### config.mk
export PLATFORM = ihp-sg13g2
export DESIGN_NAME = alu_op_sequencer
export DESIGN_NICKNAME = d
export VERILOG_FILES = /design/src/rtl/alu_seq_pkg.sv /design/src/rtl/btn_debounce.sv /design/src/rtl/alu_op_sequencer.sv
export SDC_FILE = /design/constraint.sdc
export NUM_CORES = 1
export LEC_CHECK = 0
export ABC_AREA = 1
export BUFFER_PORTS_ARGS = -buffer_cell sg13g2_buf_4
export CORE_UTILIZATION = 54
export DETAILED_ROUTE_END_ITERATION = 12
export PLACE_DENSITY = 0.92
export SLEW_MARGIN = 20
export SYNTH_ARGS = -nofsm -noshare
export SYNTH_HDL_FRONTEND = slang
export SYNTH_SLANG_ARGS = --single-unit
### constraint.sdc
create_clock -name clk -period 1.75 [get_ports clk]
set_clock_uncertainty 0.05 [all_clocks]
set_input_delay 0 -clock clk [delete_from_list [all_inputs] [get_ports clk]]
set_output_delay 0 -clock clk [all_outputs]
set_load 0.02 [all_outputs]
### src/rtl/alu_seq_pkg.sv
// -----------------------------------------------------------------------------
// alu_seq_pkg
//
// Shared types and constants for the ALU operation sequencer.
//
//   seq_state_e : sequencer FSM states (IDLE, SETTLE, CAPTURE)
//   SEL_*       : selector encodings choosing which operand/config register
//                 a push-button load writes
//   ALU_W       : ALU data width
//   MODE_W      : ALU mode_select width
//
// Optional feature macro used by the sequencer: ALU_OP_SEQ_CHAIN_EN
// -----------------------------------------------------------------------------
package alu_seq_pkg;

   localparam int ALU_W  = 16;
   localparam int MODE_W = 4;

   // Selector encodings for the four loadable registers.
   localparam logic [1:0] SEL_SRC  = 2'b00;
   localparam logic [1:0] SEL_DST  = 2'b01;
   localparam logic [1:0] SEL_MODE = 2'b10;
   localparam logic [1:0] SEL_CIN  = 2'b11;

   // All four registers written at least once.
   localparam logic [3:0] ALL_LOADED = 4'hF;

   typedef enum logic [1:0] {
      IDLE    = 2'b00,
      SETTLE  = 2'b01,
      CAPTURE = 2'b10
   } seq_state_e;

endpackage : alu_seq_pkg

### src/rtl/btn_debounce.sv
// -----------------------------------------------------------------------------
// btn_debounce
//
// Conditions one raw push-button input:
//   1. SYNC_STAGES-deep flip-flop synchroniser (button is asynchronous to clk)
//   2. debounce: the accepted level only follows the synchronised input after
//      DEBOUNCE_CYCLES consecutive samples that differ from the current level
//   3. rising-edge detect: one-clock pulse when the accepted level goes 0->1
//
// A button held down produces exactly one pulse; a release produces none.
//
// Ports
//   clk    in  1  system clock
//   rst_n  in  1  asynchronous active-low reset
//   raw    in  1  raw button level from the pin
//   pulse  out 1  registered one-clock pulse on accepted press
// -----------------------------------------------------------------------------
module btn_debounce #(
   parameter int DEBOUNCE_CYCLES = 500000,
   parameter int SYNC_STAGES     = 2
) (
   input  logic clk,
   input  logic rst_n,
   input  logic raw,
   output logic pulse
);

   localparam int CNT_W = (DEBOUNCE_CYCLES > 1) ? $clog2(DEBOUNCE_CYCLES + 1) : 1;

   logic [SYNC_STAGES-1:0] sync_q;
   logic                   synced;
   logic                   level;
   logic [CNT_W-1:0]       cnt;

   assign synced = sync_q[SYNC_STAGES-1];

   // NOTE: all state here is updated with non-blocking assignments so every
   // flop samples the pre-edge value of its neighbours; blocking assignments
   // would collapse the synchroniser chain into a single stage.
   always_ff @(posedge clk or negedge rst_n) begin
      if (!rst_n) begin
         sync_q <= '0;
         level  <= 1'b0;
         cnt    <= '0;
         pulse  <= 1'b0;
      end else begin
         sync_q <= {sync_q[SYNC_STAGES-2:0], raw};
         pulse  <= 1'b0;

         if (synced == level) begin
            // Input agrees with the accepted level: any bounce run is over.
            cnt <= '0;
         end else if (cnt == CNT_W'(DEBOUNCE_CYCLES - 1)) begin
            // This is the DEBOUNCE_CYCLES-th consecutive differing sample.
            level <= synced;
            cnt   <= '0;
            pulse <= synced;
         end else begin
            cnt <= cnt + 1'b1;
         end
      end
   end

endmodule : btn_debounce

### src/rtl/alu_op_sequencer.sv
// -----------------------------------------------------------------------------
// alu_op_sequencer
//
// Clocked controller that drives a combinational 16-bit ALU from board
// switches and two push buttons. The push button loads the switch value into
// the register picked by selector (SRC, DST, mode, carry-in); the start button
// runs an operation once all four registers have been loaded: the ALU inputs
// are held for SETTLE_CYCLES clocks, then result and carry are captured.
//
// Configuration macro: ALU_OP_SEQ_CHAIN_EN
//   defined     : CAPTURE also copies alu_cout into the carry-in register so
//                 consecutive starts chain multi-precision add/sub; a push with
//                 selector 11 still overrides it.
//   not defined : carry-in only changes on selector 11 pushes.
//
// Ports
//   clk           in   1   system clock
//   rst_n         in   1   asynchronous active-low reset
//   switches      in   16  operand / config value
//   selector      in   2   00 SRC, 01 DST, 10 mode (switches[3:0]),
//                          11 carry-in (switches[0])
//   push_button   in   1   raw button: load switches into selected register
//   start_button  in   1   raw button: run ALU and capture result
//   alu_a         out  16  to ALU a (SRC register)
//   alu_b         out  16  to ALU b (DST register)
//   alu_mode      out  4   to ALU mode_select
//   alu_cin       out  1   to ALU carry_in
//   alu_result    in   16  from ALU result
//   alu_cout      in   1   from ALU carry_out
//   result        out  16  captured result
//   carry_out     out  1   captured carry
//   result_valid  out  1   result/carry_out hold a completed operation
//   busy          out  1   operation in progress
//   loaded        out  4   bit i set once register for selector i written
//   start_err     out  1   sticky: start requested before all registers loaded
// -----------------------------------------------------------------------------
module alu_op_sequencer
   import alu_seq_pkg::*;
#(
   parameter int DEBOUNCE_CYCLES = 500000,
   parameter int SYNC_STAGES     = 2,
   parameter int SETTLE_CYCLES   = 1
) (
   input  logic              clk,
   input  logic              rst_n,
   input  logic [ALU_W-1:0]  switches,
   input  logic [1:0]        selector,
   input  logic              push_button,
   input  logic              start_button,
   output logic [ALU_W-1:0]  alu_a,
   output logic [ALU_W-1:0]  alu_b,
   output logic [MODE_W-1:0] alu_mode,
   output logic              alu_cin,
   input  logic [ALU_W-1:0]  alu_result,
   input  logic              alu_cout,
   output logic [ALU_W-1:0]  result,
   output logic              carry_out,
   output logic              result_valid,
   output logic              busy,
   output logic [3:0]        loaded,
   output logic              start_err
);

   localparam int SETTLE_W = (SETTLE_CYCLES > 1) ? $clog2(SETTLE_CYCLES) : 1;

   logic push_pulse;
   logic start_pulse;

   seq_state_e          state;
   logic [SETTLE_W-1:0] settle_cnt;

   logic [ALU_W-1:0]  src_q;
   logic [ALU_W-1:0]  dst_q;
   logic [MODE_W-1:0] mode_q;
   logic              cin_q;

   // ---------------------------------------------------------------------------
   // Button conditioning
   // ---------------------------------------------------------------------------
   btn_debounce #(
      .DEBOUNCE_CYCLES (DEBOUNCE_CYCLES),
      .SYNC_STAGES     (SYNC_STAGES)
   ) u_push_db (
      .clk   (clk),
      .rst_n (rst_n),
      .raw   (push_button),
      .pulse (push_pulse)
   );

   btn_debounce #(
      .DEBOUNCE_CYCLES (DEBOUNCE_CYCLES),
      .SYNC_STAGES     (SYNC_STAGES)
   ) u_start_db (
      .clk   (clk),
      .rst_n (rst_n),
      .raw   (start_button),
      .pulse (start_pulse)
   );

   // The ALU sees the registers directly. Registers only change in IDLE, so
   // the ALU inputs are stable for the whole SETTLE/CAPTURE window.
   assign alu_a    = src_q;
   assign alu_b    = dst_q;
   assign alu_mode = mode_q;
   assign alu_cin  = cin_q;

   // ---------------------------------------------------------------------------
   // Sequencer FSM with registered outputs
   // ---------------------------------------------------------------------------
   // NOTE: the operand registers are a handful of flops, not a RAM, so they
   // take the asynchronous reset like everything else; that is what makes the
   // ALU inputs read back as 0 straight out of reset.
   always_ff @(posedge clk or negedge rst_n) begin
      if (!rst_n) begin
         state        <= IDLE;
         settle_cnt   <= '0;
         src_q        <= '0;
         dst_q        <= '0;
         mode_q       <= '0;
         cin_q        <= 1'b0;
         result       <= '0;
         carry_out    <= 1'b0;
         result_valid <= 1'b0;
         busy         <= 1'b0;
         loaded       <= '0;
         start_err    <= 1'b0;
      end else begin
         unique case (state)
            IDLE: begin
               // A push takes priority: a start in the same clock is dropped.
               if (push_pulse) begin
                  case (selector)
                     SEL_SRC:  src_q  <= switches;
                     SEL_DST:  dst_q  <= switches;
                     SEL_MODE: mode_q <= switches[MODE_W-1:0];
                     SEL_CIN:  cin_q  <= switches[0];
                  endcase
                  loaded[selector] <= 1'b1;
                  result_valid     <= 1'b0;
                  start_err        <= 1'b0;
               end else if (start_pulse) begin
                  if (loaded == ALL_LOADED) begin
                     state      <= SETTLE;
                     busy       <= 1'b1;
                     settle_cnt <= '0;
                  end else begin
                     start_err <= 1'b1;
                  end
               end
            end

            SETTLE: begin
               // Pulses arriving here are simply ignored (not queued).
               if (settle_cnt == SETTLE_W'(SETTLE_CYCLES - 1)) begin
                  state <= CAPTURE;
               end else begin
                  settle_cnt <= settle_cnt + 1'b1;
               end
            end

            CAPTURE: begin
               result       <= alu_result;
               carry_out    <= alu_cout;
               result_valid <= 1'b1;
               busy         <= 1'b0;
`ifdef ALU_OP_SEQ_CHAIN_EN
               // Feed the carry forward for multi-precision chains.
               cin_q        <= alu_cout;
`endif
               state        <= IDLE;
            end

            default: begin
               state <= IDLE;
               busy  <= 1'b0;
            end
         endcase
      end
   end

endmodule : alu_op_sequencer

==> impl_metrics.json, run 1 <==
{
  "run_status": "finished with violations",
  "violations": "max-fanout violations, negative setup slack",
  "htreeDepth": 4,
  "highest_delay_cell_along_the_critical_path": "nand4_1",
  "drc": 0,
  "stdcell_area_sq_mm": 0.0109,
  "detailroute.wirelength.metal4_um": 835,
  "number_of_core_rows": 31,
  "postSynthCellCount": 429,
  "areaGrowthSynthToFinish_pct": 35.6,
  "number_of_global_route_vias_before_repair": 3811,
  "tritoncts_buffers": 17,
  "area_share_of_xor_xnor_cells_in_the_synthesized_design": 0.00360,
  "share_of_cells_above_drive_strength_1": 0.224,
  "timing.final.hold_violations": 0,
  "post_synthesis_compound_gate_area_fraction": 0.0473,
  "r2r-start": "u_push_db.cnt[0]",
  "metal3RoutedLength_mm": 7.38,
  "placeableCoreArea_sq_mm": 0.0142,
  "die_area_sq_mm": 0.0247,
  "antenna_violations_before_repair": 0,
  "critPathMaxStageDelay_ns": 0.23,
  "synth.lib_cells_used.distinct": 22,
  "fin_ws_ns": -0.00179,
  "vias": 3924,
  "syn_area_sq_mm": 0.00806,
  "final.min_clock_period_ns": 1.75,
  "floorplan.initialDensity": 0.566,
  "synth.net_count": 468,
  "placement.cell_area_sq_mm": 0.00965,
  "timing.setup.critical_path_class": "reg -> reg",
  "yosys.area_share.simple": 0.197,
  "post_detail_place_hpwl_mm": 11.9,
  "drt-vias-per-instance": 6.20,
  "setup_slack_of_the_most_critical_reg_to_reg_path_ns": -0.002,
  "drv_cap": 0,
  "powerDensity_mw_per_mm2": 450,
  "critical_path_peak_fanout": 4,
  "finalWeightedCongestion": 0.467,
  "timing.critical_path.to_type": "register",
  "clock_latency_late_sink_ns": 0.34,
  "drt_iter0_markers": 350,
  "finish.cell_count_without_fillers": 633,
  "startpoint_type": "register",
  "worst_ep_arrival_time_ns": 1.93,
  "antenna_violating_nets_post_route": 0,
  "nets": 671,
  "worstReg2RegEnd": "u_push_db.cnt[17]",
  "crit_end": "u_push_db.cnt[17]",
  "clockRootBuffer": "buf_4",
  "insertedDiodeCount": 0,
  "totalNegativeSetupSlack_ns": -0.00179,
  "cts.clk_slew.worst_paths_ns": 0.04,
  "yosys_warnings": 1,
  "timing.critical_path.mode_cell": "nor3_2",
  "power.ir.vdd_worst_uv": 7400,
  "grt_max_degree": 17,
  "clock_tree_from_tritoncts": "done",
  "worst_setup_path_startpoint": "u_push_db.cnt[0]",
  "setup_viol": 1,
  "largest_family_of_logic_cells_by_synthesized_area": "simple AND/OR/NAND/NOR gates",
  "clock_sinks": 109,
  "grt_setup_unrepaired": "yes",
  "ys_seq_area_frac": 0.663,
  "period_share": 1.00,
  "placed_cells_incl_taps": 548,
  "post_synth.cell_area_avg_sq_um": 18.8,
  "crit_chain": "nand3_1, nor3_2, nand4_1, nor3_2, nand4_1, nor3_2, buf_2, nand2_2, a21oi_2, and2_1",
  "dieWidth_um": 157,
  "critPathRequiredTime_ns": 1.93,
  "wire_length_of_the_first_global_routing_pass_mm": 27.6,
  "total_count_of_max_transition_violations_in_the_final_report": 0,
  "numPortBuffers": 99,
  "cts-root-to-sink-buffers": 2,
  "wl_per_cell_um": 30.0,
  "tightestPinTransition_ns": 0.367,
  "die_height_um": 157,
  "wire_length_the_detailed_router_placed_on_metal2_mm": 10.8,
  "floorplan.tapcells": 0,
  "static-leakage-power_nw": 318,
  "reg2reg_depth": 10,
  "utilization": 0.768,
  "hold_class": "in -> reg",
  "synth.ff_latch_count": 109,
  "fmaxAchievable_ghz": 0.571,
  "detail_route.first_pass.iterations": 5,
  "slew_headroom": 0.854,
  "fanout_violations": 1,
  "detailedPlace.worstSlack_ns": 0.0206,
  "drt-total-wl_mm": 19.0,
  "grtUsageTotal": 0.100,
  "global_route.overflow_total": 0,
  "n_fill_cell": 461,
  "yosys-mux-area-fraction": 0.0383,
  "num_io_pins": 100
}
## cell families after synthesis
family / count (synthesis)
multiplexers: 17
flip-flops: 109
buffers and inverters: 72
XOR/XNOR: 2
AND/OR/NAND/NOR: 187
AO/OA/AOI/OAI: 42
## metrics by stage
step	hold WS, ns	total power [W]
after floorplan	-0.0178	0.00346
after global placement	0.0427	0.00357
after detailed placement	0.0422	0.00358
after CTS	0.0643	0.00489
after global routing	0.0367	0.00503
final	0.0741	0.00492
## state kept, by name, indices dropped and copies added (netlist names), 4 cells and up
| signal | cells |
|---|---|
| u_start_db.cnt | 19 |
| loaded | 4 |
| alu_b | 16 |
| alu_mode | 4 |
| alu_a | 16 |
| u_push_db.cnt | 19 |
| result | 16 |
## placed cells by master (no fill, tap or decap)
master,n
mux2_1,17
nor3_1,33
dlygate4sd3_1,40
xor2_1,2
nand4_1,8
and2_1,2
inv_2,1
nor3_2,7
nand3b_1,1
or4_1,1
and4_1,1
dfrbpq_1,104
nor2_1,47
and3_1,1
nor2_2,1
o21ai_1,38
nand2_2,2
nand3_1,9
nor2b_2,1
buf_1,50
nor4_1,4
buf_2,8
inv_1,61
nor2b_1,2
a21oi_2,1
a21oi_1,3
buf_4,100
dfrbpq_2,5
nand2b_1,6
buf_8,16
nand2_1,61
## power by group
| group | switching, W | total [W] | internal [W] |
|---|---|---|---|
| clock | 0.000608 | 0.00130 | 0.000696 |
| combinational | 0.000105 | 0.000231 | 0.000127 |
| sequential | 0.0000149 | 0.00338 | 0.00337 |
| total | 0.000727 | 0.00492 | 0.00419 |
## per-layer routing
layer	track usage	share of wire	up-vias
Metal5	0	0.000053	-
Metal4	0	0.044	2
Metal3	0.143	0.39	157
Metal2	0.272	0.57	1882
Metal1	-	-	1883
## Yosys cell counts, drive strengths merged
master	number	area, sq um
dfrbpq	109	5340
inv	59	321
mux2	17	308
nand3	9	81.6
nor2b	3	27.2
or4	1	14.5
and2	2	18.1
buf	13	94.3
nor3	40	406
and4	1	14.5
nor2	48	348
nor4	4	43.5
a21oi	4	36.3
and3	1	12.7
nand3b	1	12.7
nand2b	6	54.4
nand2	63	464
xor2	2	29.0
nand4	8	87.1
o21ai	38	345
## worst max-delay path, delay by kind of cell, from the launching register on
| family | cells | cell delay [ns] |
|---|---|---|
| buffers and inverters | 1 | 0.13 |
| DFF | 1 | 0.20 |
| AOI/OAI and AO/OA | 1 | 0.06 |
| and+or+nand+nor | 8 | 1.19 |
## timing repair
item	CTS	global route
hold endpoints to repair	70	0
resized for setup	0	10
hold buffers	40	0
pin swaps	4	17
setup buffers	2	23
setup endpoints to repair	3	8
## layout make-up
class                   count  area, sq um  share of cell area
flip-flops and latches    109         5350               0.489
repair buffers            197         2530               0.231
multi-input cells         248         2320               0.213
clock buffers              17          392              0.0359
inverters                  59          323              0.0295
clock inverters             3         16.3             0.00149
## worst min-delay path by stage
stage	from	depth (start not counted)	to
4_1_cts	push_button	2	u_push_db.sync_q[0]
3_5_place_dp	start_button	1	u_start_db.sync_q[0]
6_report	start_button	2	u_start_db.sync_q[0]
2_1_floorplan	push_button	0	u_push_db.sync_q[0]
3_3_place_gp	push_button	1	u_push_db.sync_q[0]
5_1_grt	start_button	2	u_start_db.sync_q[0]
Power figures use the tool's default switching activity.
==> run 2, diff against run 1 <==
--- a/config.mk
+++ b/config.mk
@@ -9,6 +9,7 @@
 export BUFFER_PORTS_ARGS = -buffer_cell sg13g2_buf_4
 export CORE_UTILIZATION = 54
 export DETAILED_ROUTE_END_ITERATION = 12
+export MAX_ROUTING_LAYER = Metal4
 export PLACE_DENSITY = 0.92
 export SLEW_MARGIN = 20
 export SYNTH_ARGS = -nofsm -noshare
==> impl_metrics.json, run 2 (synthesized netlist as in run 1, its figures left out) <==
{
  "run_status": "finished with violations",
  "violations": "max-fanout violations, negative setup slack",
  "vias": 3923,
  "clock_sinks": 109,
  "die_height_um": 157,
  "worst-path-buf-inv": 1,
  "critical_path_peak_fanout": 4,
  "critPathMaxStageDelay_ns": 0.23,
  "power.ir.vdd_worst_uv": 7420,
  "post_detail_place_hpwl_mm": 11.9,
  "grt_setup_unrepaired": "yes",
  "numPortBuffers": 99,
  "insertedDiodeCount": 0,
  "total_count_of_max_transition_violations_in_the_final_report": 0,
  "drt_iter0_markers": 332,
  "cts-root-to-sink-buffers": 2,
  "static-leakage-power_nw": 318,
  "num_io_pins": 100,
  "powerDensity_mw_per_mm2": 450,
  "floorplan.tapcells": 0,
  "p_sw_w": 0.000728,
  "final.min_clock_period_ns": 1.76,
  "grtUsageTotal": 0.139,
  "fin_ws_ns": -0.00836,
  "crit_chain": "nand3_1, nor3_2, nand4_1, nor3_2, nand4_1, nor3_2, buf_2, nand2_2, a21oi_2, and2_1",
  "part_of_the_total_power_dissipated_in_sequential_elements": 0.688,
  "finalWeightedCongestion": 0.575,
  "number_of_global_route_vias_before_repair": 3835,
  "placed_cells_incl_taps": 548,
  "period_share": 1.00,
  "crit_family": "simple AND/OR/NAND/NOR gates",
  "wl_per_cell_um": 30.0,
  "finalPower_w": 0.00492,
  "p_sw_frac": 0.148,
  "tightestPinTransition_ns": 0.365,
  "drt-total-wl_mm": 19.0,
  "clock_power_share": 0.265,
  "worst_hold_check_slack_ns": 0.0773,
  "clock_latency_late_sink_ns": 0.34,
  "reg.largest.list": "u_push_db.cnt: 19 flops, u_start_db.cnt: 19 flops",
  "layout.cells.most_common": "dfrbpq_1",
  "tritoncts_buffers": 17,
  "wire_length_of_the_first_global_routing_pass_mm": 27.7,
  "fmaxAchievable_ghz": 0.569,
  "setup_viol": 1,
  "cts.clk_slew.worst_paths_ns": 0.04,
  "highest_delay_cell_along_the_critical_path": "nand4_1",
  "placeableCoreArea_sq_mm": 0.0142,
  "totalNegativeSetupSlack_ns": -0.00836,
  "critPathRequiredTime_ns": 1.92,
  "drc": 0,
  "drt-vias-per-instance": 6.20,
  "clockRootBuffer": "buf_4",
  "detail_route.first_pass.iterations": 4,
  "htreeDepth": 4,
  "grt_max_degree": 17,
  "timing.final.hold_violations": 0,
  "p_comb_frac": 0.047,
  "timing.critical_path.to_type": "register",
  "antenna_violations_before_repair": 0,
  "n_fill_cell": 461,
  "die_area_sq_mm": 0.0247,
  "share_of_cells_above_drive_strength_1": 0.224,
  "nets": 671,
  "p_int_w": 0.00419,
  "finish.cell_count_without_fillers": 633,
  "global_route.overflow_total": 0,
  "clock_tree_from_tritoncts": "done",
  "timing.critical_path.mode_cell": "nor3_2",
  "slew_headroom": 0.854,
  "timing.setup.critical_path_class": "reg -> reg",
  "areaGrowthSynthToFinish_pct": 35.6,
  "drv_cap": 0,
  "dieWidth_um": 157,
  "layout.cells.most_common_list": "dfrbpq_1, buf_4, inv_1, nand2_1, buf_1",
  "fanout_violations": 1,
  "antenna_violating_nets_post_route": 0,
  "worst_ep_arrival_time_ns": 1.93,
  "startpoint_type": "register",
  "detailedPlace.worstSlack_ns": 0.0206,
  "hold_class": "in -> reg",
  "floorplan.initialDensity": 0.566,
  "number_of_core_rows": 31
}
## run 2: cell counts in the layout (fill, tap and decap cells not counted)
No cell type changed its count.
## run 2: final timing paths
kind	startpoint	end	slack (ns)	cells past startpoint
setup reg to reg	u_push_db.cnt[0]	u_push_db.cnt[17]	-0.008	10
max in group asynchronous	rst_n	alu_b[12]	0.87	5
hold / removal	start_button	u_start_db.sync_q[0]	0.08	2
hold reg to reg	u_start_db.sync_q[0]	u_start_db.sync_q[1]	0.15	0
min in group asynchronous	rst_n	u_start_db.cnt[11]	0.18	2
setup / recovery	u_push_db.cnt[0]	u_push_db.cnt[17]	-0.008	10
## run 2: per-stage QoR
stage | cell area, sq um | util
final | 10900 | 0.768
after detailed placement | 9650 | 0.678
after global placement | 9650 | 0.678
after floorplan | 8060 | -
after CTS | 10700 | 0.754
after global routing | 10900 | 0.768
## run 2: power groups by stage
| stage | sequential, W | clock [W] | combinational [W] |
|---|---|---|---|
| final | 0.00338 | 0.00131 | 0.000231 |
| after global routing | 0.00338 | 0.00140 | 0.000246 |
| after CTS | 0.00338 | 0.00129 | 0.000220 |
| after detailed placement | 0.00342 | 0 | 0.000163 |
| after global placement | 0.00341 | 0 | 0.000158 |
| after floorplan | 0.00343 | 0 | 0.0000306 |
## run 2: what timing repair did
| action | CTS | global route |
|---|---|---|
| endpoints found under the hold margin | 70 | 0 |
| setup buffers | 2 | 23 |
| gates resized for setup | 0 | 10 |
| pin swaps | 4 | 17 |
| hold buffers | 40 | 0 |
| setup endpoints to repair | 3 | 8 |
## run 2: per-layer routing
| layer | share of wire | routed length [um] | global-route usage |
|---|---|---|---|
| Metal2 | 0.56 | 10600 | 0.273 |
| Metal3 | 0.39 | 7440 | 0.142 |
| Metal4 | 0.051 | 971 | 0 |
| Metal5 | 0 | 0 | - |
## run 2: cell type report
type	count	area, sq um	share of cell area
sequential	109	5350	0.489
timing repair buffer	197	2530	0.231
multi-input combinational	248	2320	0.213
clock buffer	17	392	0.0359
inverter	59	323	0.0295
clock inverter	3	16.3	0.00149
